--- src/rtl/tristate_bus_pkg.sv ---
// Shared types and helpers for the tristate bus arbiter family.
// State encoding, default sizing and a one-hot decode helper.
package tristate_bus_pkg;

  typedef enum logic [1:0] {
    IDLE,
    OWN,
    TURN
  } state_t;

  localparam int DEF_N_REQ      = 4;
  localparam int DEF_MAX_HOLD   = 8;
  localparam int DEF_TURNAROUND = 1;

  function automatic int onehot_to_bin(input logic [15:0] v);
    int r;
    r = 0;
    for (int i = 0; i < 16; i++)
      if (v[i]) r = i;
    return r;
  endfunction

endpackage

--- src/rtl/tristate_bus_arbiter_rr_pick.sv ---
// Combinational round-robin picker: first set req bit at or above ptr,
// wrapping past the top index.
module rr_pick
  import tristate_bus_pkg::*;
#(
  parameter int N_REQ = DEF_N_REQ,
  parameter int ID_W  = $clog2(N_REQ)
) (
  input  logic [N_REQ-1:0] req,
  input  logic [ID_W-1:0]  ptr,
  output logic             valid,
  output logic [ID_W-1:0]  winner
);

  logic            found;
  logic [ID_W-1:0] idx;
  int              j;

  always_comb begin
    valid  = |req;
    winner = '0;
    found  = 1'b0;
    idx    = '0;
    j      = 0;
    for (int i = 0; i < N_REQ; i++) begin
      j = int'(ptr) + i;
      if (j >= N_REQ) j = j - N_REQ;
      idx = ID_W'(j);
      if (!found && req[idx]) begin
        found  = 1'b1;
        winner = idx;
      end
    end
  end

endmodule

--- src/rtl/tristate_bus_arbiter.sv ---
// Round-robin owner of a shared tristate bus with bounded tenure
// and an all-Z turnaround gap between owners.
module tristate_bus_arbiter
  import tristate_bus_pkg::*;
#(
  parameter int N_REQ      = DEF_N_REQ,
  parameter int MAX_HOLD   = DEF_MAX_HOLD,
  parameter int TURNAROUND = DEF_TURNAROUND,
  parameter int ID_W       = $clog2(N_REQ)
) (
  input  logic             clk,
  input  logic             rst,
  input  logic [N_REQ-1:0] req,
  output logic [N_REQ-1:0] grant,
  output logic [N_REQ-1:0] drv_en,
  output logic [ID_W-1:0]  owner_id,
  output logic             bus_busy,
  output logic             turn
);

  localparam int HW = $clog2(MAX_HOLD + 1);
  localparam int TW = $clog2(TURNAROUND + 1);
  localparam logic [N_REQ-1:0] ONE = N_REQ'(1);

  state_t          state;
  logic [ID_W-1:0] ptr;
  logic [HW-1:0]   hold_cnt;
  logic [TW-1:0]   turn_cnt;

  logic            pick_valid;
  logic [ID_W-1:0] pick_id;
  logic            own_req;
  logic            others;
  logic            hold_top;
  logic [ID_W-1:0] owner_idx;
  logic [ID_W-1:0] next_ptr;

  rr_pick #(
    .N_REQ (N_REQ),
    .ID_W  (ID_W)
  ) u_pick (
    .req    (req),
    .ptr    (ptr),
    .valid  (pick_valid),
    .winner (pick_id)
  );

  assign own_req   = |(req & grant);
  assign others    = |(req & ~grant);
  assign hold_top  = (hold_cnt == HW'(MAX_HOLD - 1));
  assign owner_idx = ID_W'(onehot_to_bin(16'(grant)));
  assign next_ptr  = (owner_idx == ID_W'(N_REQ - 1)) ?
                     '0 : owner_idx + ID_W'(1);
  assign drv_en    = grant;

  always_ff @(posedge clk) begin
    if (rst) begin
      state    <= IDLE;
      grant    <= '0;
      owner_id <= '0;
      bus_busy <= 1'b0;
      turn     <= 1'b0;
      ptr      <= '0;
      hold_cnt <= '0;
      turn_cnt <= '0;
    end else begin
      unique case (state)
        IDLE: begin
          if (pick_valid) begin
            grant    <= ONE << pick_id;
            owner_id <= pick_id;
            bus_busy <= 1'b1;
            hold_cnt <= '0;
            state    <= OWN;
          end
        end
        OWN: begin
          if (!own_req || (hold_top && others)) begin
            grant    <= '0;
            owner_id <= '0;
            bus_busy <= 1'b0;
            turn     <= 1'b1;
            ptr      <= next_ptr;
            turn_cnt <= TW'(TURNAROUND - 1);
            state    <= TURN;
          end else if (!hold_top) begin
            hold_cnt <= hold_cnt + HW'(1);
          end
        end
        TURN: begin
          if (turn_cnt != '0) begin
            turn_cnt <= turn_cnt - TW'(1);
          end else begin
            // only req seen on the final gap cycle competes
            turn <= 1'b0;
            if (pick_valid) begin
              grant    <= ONE << pick_id;
              owner_id <= pick_id;
              bus_busy <= 1'b1;
              hold_cnt <= '0;
              state    <= OWN;
            end else begin
              state <= IDLE;
            end
          end
        end
        default: state <= IDLE;
      endcase
    end
  end

endmodule

--- config.mk ---
export PLATFORM = ihp-sg13g2
export DESIGN_NAME = tristate_bus_arbiter
export DESIGN_NICKNAME = d
export VERILOG_FILES = /design/src/rtl/tristate_bus_pkg.sv /design/src/rtl/tristate_bus_arbiter_rr_pick.sv /design/src/rtl/tristate_bus_arbiter.sv
export SDC_FILE = /design/constraint.sdc
export NUM_CORES = 1
export LEC_CHECK = 0
export ABC_AREA = 1
export CAP_MARGIN = 20
export CORE_ASPECT_RATIO = 0.9
export CORE_UTILIZATION = 45
export DETAILED_ROUTE_END_ITERATION = 8
export DONT_BUFFER_PORTS = 1
export HOLD_SLACK_MARGIN = 0.05
export PLACE_DENSITY_LB_ADDON = 0.08
export SLEW_MARGIN = 10
export SYNTH_ARGS = -nofsm -noshare
export SYNTH_HDL_FRONTEND = slang
export SYNTH_SLANG_ARGS = --single-unit
--- constraint.sdc ---
create_clock -name clk -period 1.6 [get_ports clk]
set_input_delay 0.24 -clock clk [delete_from_list [all_inputs] [get_ports clk]]
set_output_delay 0.24 -clock clk [all_outputs]
set_load 0.02 [all_outputs]
# [After elaboration in Yosys (flattened, before gate mapping)]
# Index checks and enable logic that the tools add are counted.
[op_classes] addsub=10 magnitude_cmp=8 eq_ne=9 shift=1 muxes=50 bitwise_logic=3 reduce_logical=21
[op_table] operator="2-to-1 mux 2 bit" count=17
[op_table] operator="2-to-1 mux 4 bit" count=7
[op_table] operator="case mux 4 bit (3 select lines)" count=2
[op_table] operator="2-to-1 mux 1 bit" count=15
[op_table] operator="less-than comparator 2 x 3 -> 1 bit (second input constant)" count=4
[op_table] operator="case mux 2 bit (3 select lines)" count=2
[op_table] operator="OR reduction 4 bit" count=3
[op_table] operator="inequality test 2 bit (second input constant)" count=5
[op_table] operator="greater-or-equal comparator 3 bit (second input constant)" count=3
[op_table] operator="AND reduction 3 bit" count=3
[op_table] operator="AND 4 bit" count=2
[op_table] operator="binary-select mux 1 bit (select 2 bit)" count=4
[op_table] operator="subtractor 2 x 1 -> 2 bit (second input constant)" count=4
[op_table] operator="adder 2 x 2 -> 3 bit (second input constant)" count=2
[op_table] operator="adder 4 x 1 -> 4 bit (second input constant)" count=1
[op_table] operator="equality test 2 bit (second input constant)" count=2
[op_table] operator="equality test 4 x 3 -> 1 bit (second input constant)" count=1
[op_table] operator="logical AND 1 bit" count=4
[op_table] operator="zero test 1 bit" count=4
[op_table] operator="inverter 4 bit" count=1
[op_table] operator="case mux 1 bit (2 select lines)" count=2
[op_table] operator="AND reduction 2 bit" count=2
[op_table] operator="AND reduction 4 bit" count=1
[op_table] operator="<< shifter 1 x 2 -> 4 bit (first input constant)" count=1
[op_table] operator="10 further kinds" count=10
[word_totals] ff_bits=17 input_bits=6 out_inout_bits=12 word_cells=110

# [Depth between registers and ports, before layout]
# Gate-level depths: netlist of run 1.
[depth] depth_word=18 ltp_mapped=12 ltp_nobuf=11

# [By module]
# Synthesis of run 1 repeated with hierarchy kept, for this count alone.
[unflattened] cells_unflattened=158 area_unflattened_um2=1968.6
[modules_own_cells] module="tristate_bus_arbiter" instances=1 cells_per_inst=116 area_per_inst_um2=1585.8 seq_area_each_um2=783.8
[modules_own_cells] module="rr_pick" instances=1 cells_per_inst=42 area_per_inst_um2=382.8 seq_area_each_um2=0.0

# [Least setup slack after synthesis of run 1]
# Ideal clock, no wire load.
[synth_timing] path_kind="flip-flop to flip-flop" startpoint="register grant[2], in the netlist drv_en[2]" endpoint="register grant[3], in the netlist drv_en[3]" setup_time_ns=0.124 arrival_ns=0.919 required_time_ns=1.476 slack_ns=0.557 stages_incl_launch_ff=9 n_path_buf=1 period_less_slack_ns=1.043 path_cell_list="dfrbpq_1 > inv_1 > a22oi_1 > a21oi_1 > nand2b_2 > nand2_2 > buf_4 > nand3_1 > a21oi_2"
[synth_between] elab_chain_cells=7 elab_cells_between_ends=10 cone_classes="eq/ne (1); bitwise (3); reduce/logical (6)"
[synth_rtl] item="start: declaration" line_no="tristate_bus_arbiter.sv:14" text="output logic [N_REQ-1:0] grant,"
[synth_rtl] item="start signal: assignment" line_no="tristate_bus_arbiter.sv:70" text="grant <= ONE << pick_id;"
[synth_rtl] item="start signal: assignment" line_no="tristate_bus_arbiter.sv:97" text="grant <= ONE << pick_id;"
[synth_rtl] item="inverter 4 bit" line_no="tristate_bus_arbiter.sv:49" text="assign others = |(req & ~grant);"
[synth_rtl] item="AND 4 bit" line_no="tristate_bus_arbiter.sv:49"
[synth_rtl] item="OR reduction 4 bit" line_no="tristate_bus_arbiter.sv:49"
[synth_rtl] item="logical AND 1 bit" line_no="tristate_bus_arbiter.sv:78" text="if (!own_req || (hold_top && others)) begin"
[synth_rtl] item="logical OR 1 bit *" line_no="tristate_bus_arbiter.sv:78"
[synth_rtl] item="inequality test 2 bit (no source line) *"
[synth_rtl] item="AND reduction 3 bit (no source line) *"
# Every way passes the cells marked *; elsewhere a longest branch is shown, timed or not.
# A chain may end at the register's enable or synchronous reset.

# [Worst setup path in the final report of run 1]
[layout_timing] startpoint="register ptr[0]" endpoint="register grant[2], in the netlist drv_en[2]"
[layout_between] elab_chain_cells=18 elab_cells_between_ends=40 cone_classes="add/sub (7); order compare (4); shift (1); mux (22); reduce/logical (6)"
[layout_rtl] item="start: declaration" line_no="tristate_bus_arbiter.sv:26" text="logic [ID_W-1:0] ptr;"
[layout_rtl] item="start signal: assignment" line_no="tristate_bus_arbiter.sv:83" text="ptr <= next_ptr;"
[layout_rtl] item="parallel branches: the longest is 13 deep, another holds adder 2 x 1 -> 3 bit"
[layout_rtl] item="2-to-1 mux 2 bit *" line_no="tristate_bus_arbiter_rr_pick.sv:29" text="if (!found && req[idx]) begin"
[layout_rtl] item="<< shifter 1 x 2 -> 4 bit *" line_no="tristate_bus_arbiter.sv:70, tristate_bus_arbiter.sv:97"
[layout_rtl] item="2-to-1 mux 4 bit *" line_no="tristate_bus_arbiter.sv:69, tristate_bus_arbiter.sv:96"
[layout_rtl] item="2-to-1 mux 4 bit" line_no="tristate_bus_arbiter.sv:91" text="if (turn_cnt != '0) begin"
[layout_rtl] item="case mux 4 bit (3 select lines) *" line_no="tristate_bus_arbiter.sv:67" text="unique case (state)"
# Every way passes the cells marked *. The select of a mux whose other input is x is not followed.

==> metrics, run 1 <==
status finished, final reports clean; Max Cap Violations 0; Worst-path clk slew 40 ps; grt ovf 0; Final period util 75.7%; Vias/cell about 5.7; Startpoint Class register; clk buf depth 2; min-delay worst type input port to register; internal power 0.941 mW; Max-slew headroom 89.6%; Worst Skew between 4 and 5 ps; Final Hold Violating Endpoints 0; global-route wire length before repair between 5 and 6 mm; share of layout cells above drive strength 1 ~23%; Residual DRC 0; Post-DP HPWL around 2.6 mm; dpl cells ~160; GPL Wtd Cong 0.455; tapcells inserted 0; Setup TNS Final 0 ps; Finished Layout Cells roughly 170; die height about 100 um; Layout fillers approximately 250; cell count after synthesis 148; Rows 16; type of destination of the critical path register; fin crit period 1210 ps; CTS tree built; Worst Path Max Fanout 8; RSZ-0062 raised after global routing false; Worst Path Arrival 1270 ps; IO Pins 18; CTS Sinks 16; pwr dens 668 nW/um2; NetSw just under 0.5 mW; Synth Register Bits 16; wire per inst 19.6 um; total power draw ~1.4 mW; initial drt markers 42; DRT Wirelength about 3.3 mm; Tot GR Track Use under 10%; Final nets 176; LEAKAGE around 140 nW; sequential share of the synthesized area 39.0%; Synth Cell Area roughly 2000 um2; final core occ 50.7%; ys flop type dfrbpq_1; critical path class register to register; max-fanout violation count 0; die extent in x roughly 110 um; largest net degree at the start of global routing 17; Root Driver buf_4; FMAX slightly above 800 MHz; setup bufs post-CTS 0; syn_area_per_cell 13.6 um2; Worst Tran Pin Value 260 ps; Placeable Area ~4200 um2; Worst-Skew Late Latency roughly 180 ps; CTS H-Tree Depth 2; vias in the first global route around 960; die footprint approximately 10000 um2; via count about 960; setup violators final 0; ANT nets after route 0; Hold Buf Count CTS 0; PortBufs 0; fin. max-slew vios 0; Switching Share between 30% and 40%; Comb pwr share between 30% and 40%; post_cts resized 0; cell area after layout about 2200 um2; register area between 700 and 800 um2; Flop pwr share about half; cts bufs inserted 5; peak supply drop roughly 0.0065 V; worst path required time around 1700 ps; Yosys warnings 1; Clk pwr share 14.3%; DR pass1 iterations 4; Placed Area just over 2000 um2; post-synth cell types 28; antenna fix cells 0; Initial Util between 40 and 50%; Area Growth Syn to Fin 6.85%; multi-input logic area 1030 um2; initial antenna violation count 0
[cells in the final DEF (no fill, tap or decap)]
master,netlist,routed
a21o_1,1,1
nand2b_2,1,1
buf_2,0,1
nand2b_1,1,1
nor2b_2,2,2
nand2_2,14,14
xnor2_1,1,1
buf_4,1,5
buf_1,5,6
inv_8,1,1
inv_2,1,1
xor2_1,1,1
nor2_2,9,9
nor4_1,1,1
tiehi,1,16
a21oi_2,3,3
nand4_1,2,2
a22oi_1,2,2
nor2_1,12,12
nand3_1,12,12
nor3_1,6,6
a21oi_1,15,15
nor3_2,1,1
nand2_1,22,22
dfrbpq_1,16,16
o21ai_1,2,2
inv_1,13,13
nor2b_1,1,1
[per-stage QoR]
stage	setup slack [ps]	hold WS (ps)
after floorplan	557	269
after global placement	405	289
after detailed placement	394	285
after CTS	378	102
after global routing	270	99.5
final	389	105
[state kept, by name (all words and copies together), names as in the netlist]
register / cells
state: 2
turn: 1
ptr: 2
drv_en: 4
hold_cnt: 4
bus_busy: 1
owner_id: 2
[metal layers]
metal	global-route usage [%]	vias up	routed length (um)
Metal5	0	-	0
Metal4	0	0	113
Metal3	8.38	23	1560
Metal2	11.5	418	1620
Metal1	-	515	-
[synthesized netlist by cell type (2+ instances only)]
library cell,count,area (um2)
nor2b_2,2,25.4
a21oi_1,15,136
nand4_1,2,21.8
a22oi_1,2,21.7
nand2_2,14,152
nand2_1,22,160
nor3_1,6,54.4
nor2_2,9,98.0
nor2_1,12,87.1
nand3_1,12,109
buf_1,5,36.3
inv_1,13,70.8
o21ai_1,2,18.1
a21oi_2,3,43.5
dfrbpq_1,16,784
[power by group through the flow]
stage               clock network (mW)  registers, mW  logic (mW)
finish                           0.205          0.716       0.515
CTS                              0.213          0.718       0.514
global placement                     0          0.724       0.507
detailed placement                   0          0.723       0.512
floorplan                            0          0.733       0.437
global route                     0.226          0.726       0.576
[path summary, 6_finish.rpt]
path	from	to	slack, ps	cells past startpoint
worst max-delay path	ptr[0]$_SDFFE_PP0P_	drv_en[2]$_SDFFE_PP0P_	390	11
worst min-delay path	rst	hold_cnt[1]$_SDFFE_PP0P_	110	1
worst max register to register	ptr[0]$_SDFFE_PP0P_	drv_en[2]$_SDFFE_PP0P_	390	11
worst min register to register	hold_cnt[3]$_SDFFE_PP0P_	hold_cnt[3]$_SDFFE_PP0P_	290	2
[layout make-up]
cell class                      instances  area share (%)
Inverter                               15            4.47
Timing Repair Buffer                    7            2.45
Multi-Input combinational cell        109            47.8
Clock buffer                            5            3.38
Sequential cell                        16            36.5
Tie cell                               16            5.40
[logic make-up after synthesis]
family                    Yosys count  share of synthesized area, %
AOI/OAI and AO/OA                  23                          11.5
xor gates and xnor gates            2                          1.44
buffers and inverters              22                          9.56
DFF                                16                          39.0
other                               1                         0.361
and+or+nand+nor                    84                          38.1
[critical path, cell delays in order (launching register included)]
cell and delay, ps:
dfrbpq_1 190, buf_2 170, inv_8 60, nand2_2 30, nand2_2 60, nand2_1 70, nand3_1 150, nor2_2 80
nor2_2 60, nor2_2 70, nand2_1 80, a21oi_2 60
No activity file was read; power rests on OpenSTA's default activity.
==> inputs of run 2 (changes only) <==
==> constraint.sdc (replaced) <==
create_clock -name clk -period 1.05 [get_ports clk]
set_input_delay 0.1575 -clock clk [delete_from_list [all_inputs] [get_ports clk]]
set_output_delay 0.1575 -clock clk [all_outputs]
set_load 0.02 [all_outputs]
==> run 2 against run 1 <==
  * The run now ends with setup timing unresolved
  * Count of clock-buffer cells in the layout is the same
  * Maximum frequency up 11%
  * Sequential cell count unchanged
  * Worst setup slack got worse by 430 ps
  * Register-to-register slack got worse by 430 ps
  * Worst hold slack worse by 87 ps
  * Cell area up 7.6%
  * Critical path depth is 1 higher
  * Non-clock buffer count rose by 17
  * First-iteration DRC count is 69% higher
  * Via count up 2.7%
==> metrics, run 2 (synthesis gave the netlist of run 1 again) <==
CTS tree built; Routed Metal2 length 1.75 mm; share of layout cells above drive strength 1 around a quarter; Root Driver buf_4; status finished with violations; CP dominant cell by count nand2_2; LEAKAGE roughly 130 nW; CP max stage delay 200 ps; critical path's slowest cell dfrbpq_2; Final Hold Violating Endpoints 0; Comb pwr share about two fifths; wire per inst between 15 and 20 um; Initial Util between 40 and 50%; type of destination of the critical path register; tapcells inserted 0; Residual DRC 0; peak supply drop ~0.0088 V; cts bufs inserted 5; via count ~980; global-route wire length before repair between 5 and 6 mm; internal power about 1.5 mW; RSZ-0062 raised after global routing true; worst path cell trace buf_8 -> inv_8 -> nand2_2 -> nand2_2 -> buf_1 -> inv_1 -> nand4_1 -> nand2_1 -> nor2_2 -> nor2_2 -> nand2_2 -> a21oi_2; Rows 16; PortBufs 0; max-fanout violation count 0; Area Growth Syn to Fin 15.0%; Placeable Area around 4200 um2; IO Pins 18; setup violators final 6; initial drt markers 71; pwr dens about 1000 nW/um2; Setup TNS Final -197 ps; critical path class register to register; NetSw between 0.7 and 0.8 mW; fin. max-slew vios 0; Tot GR Track Use between 5 and 6%; worst setup margin -43.4 ps; most common cell after layout, fill and taps aside buf_1; CTS H-Tree Depth 2; die footprint 10400 um2; Final period util 104%; Worst Path Arrival between 1000 and 1500 ps; Post-DP HPWL 2.78 mm; worst path required time 1120 ps; Worst-Skew Late Latency approximately 180 ps; length of routed Metal3 wiring around 1.7 mm; Startpoint Class register; vias in the first global route ~1000; Worst-path clk slew ~40 ps; largest net degree at the start of global routing 17; violated checks setup timing; final core occ between 50 and 60%; Switching Share approximately a third; ANT nets after route 0; grt ovf 0; Vias/cell roughly 5.3; fin crit period about 1100 ps; Metal4 wire len 49 um; GPL Wtd Cong roughly 0.46; DRT Wirelength about 3.5 mm; initial antenna violation count 0; die height around 98 um; CTS Sinks 16; Clk pwr share between 10% and 20%; min-delay worst type input port to register; clk buf depth 2; die extent in x ~110 um; FMAX roughly 910 MHz; Worst Path Max Fanout 8; Max-slew headroom 89.6%; Max Cap Violations 0; Worst Tran Pin Value 260 ps; commonest non-fill, non-tap cells in the layout buf_1 (21), nand2_1 (19), nand2_2 (17); Worst Skew 5.08 ps; Final nets a little under 200; DR pass1 iterations 4; antenna fix cells 0; Flop pwr share 46.3%
-- run 2: worst paths after layout --
kind | from | end | slack (ps) | cells past startpoint
min reg2reg | hold_cnt[3]$_SDFFE_PP0P_ | hold_cnt[3]$_SDFFE_PP0P_ | 300 | 2
max | ptr[0]$_SDFFE_PP0P_ | drv_en[2]$_SDFFE_PP0P_ | -40 | 12
min | rst | drv_en[2]$_SDFFE_PP0P_ | 20 | 1
max reg2reg | ptr[0]$_SDFFE_PP0P_ | drv_en[2]$_SDFFE_PP0P_ | -40 | 12
-- run 2: power by group through the flow --
stage          combinational [mW]  clock, mW  sequential [mW]
5_1_grt                      1.04      0.350             1.09
2_1_floorplan               0.665          0             1.12
6_report                    0.925      0.319             1.07
4_1_cts                     0.913      0.330             1.08
3_5_place_dp                0.889          0             1.08
3_3_place_gp                0.893          0             1.08
-- run 2: cell type report --
| class | instances | area (um2) |
|---|---|---|
| clock buffers | 5 | 72.6 |
| repair buffers | 24 | 200 |
| tie cells | 16 | 116 |
| flip-flops and latches | 16 | 789 |
| fillers | 251 | 1930 |
| inverters | 15 | 96.2 |
| multi-input cells | 109 | 1040 |
-- run 2: repair_timing --
| action | 4_1_cts | 5_1_grt |
|---|---|---|
| setup endpoints to repair | 6 | 12 |
| hold endpoints to repair | 16 | 16 |
| setup buffers | 1 | 1 |
| gates resized for setup | 3 | 3 |
| pin swaps | 2 | 1 |
-- run 2: critical path, delay by kind of cell, from the launching register on --
family,cells,cell delay (ps)
compound gates,1,50
flops,1,200
simple gates,7,500
buf+inv,4,230
-- run 2: metal layers --
layer,GRT usage (%),vias up,share of wire [%]
Metal2,11.6,425,51
Metal3,9.12,9,48
Metal1,-,548,-
Metal4,0,0,1.4
Metal5,0,-,0
-- run 2: through the flow --
| step | cells | hold slack, ps | setup slack [ps] | instance area (um2) | power, mW |
|---|---|---|---|---|---|
| 2_1_floorplan | 163 | 207 | 6.78 | 2120 | 1.78 |
| 5_1_grt | 185 | 12.9 | -154 | 2310 | 2.47 |
| 4_1_cts | 184 | 17.7 | -34.1 | 2300 | 2.32 |
| 3_5_place_dp | 178 | 219 | -31.1 | 2210 | 1.97 |
| 3_3_place_gp | 178 | 218 | -35.8 | 2210 | 1.97 |
| 6_report | 185 | 18.7 | -43.4 | 2310 | 2.32 |
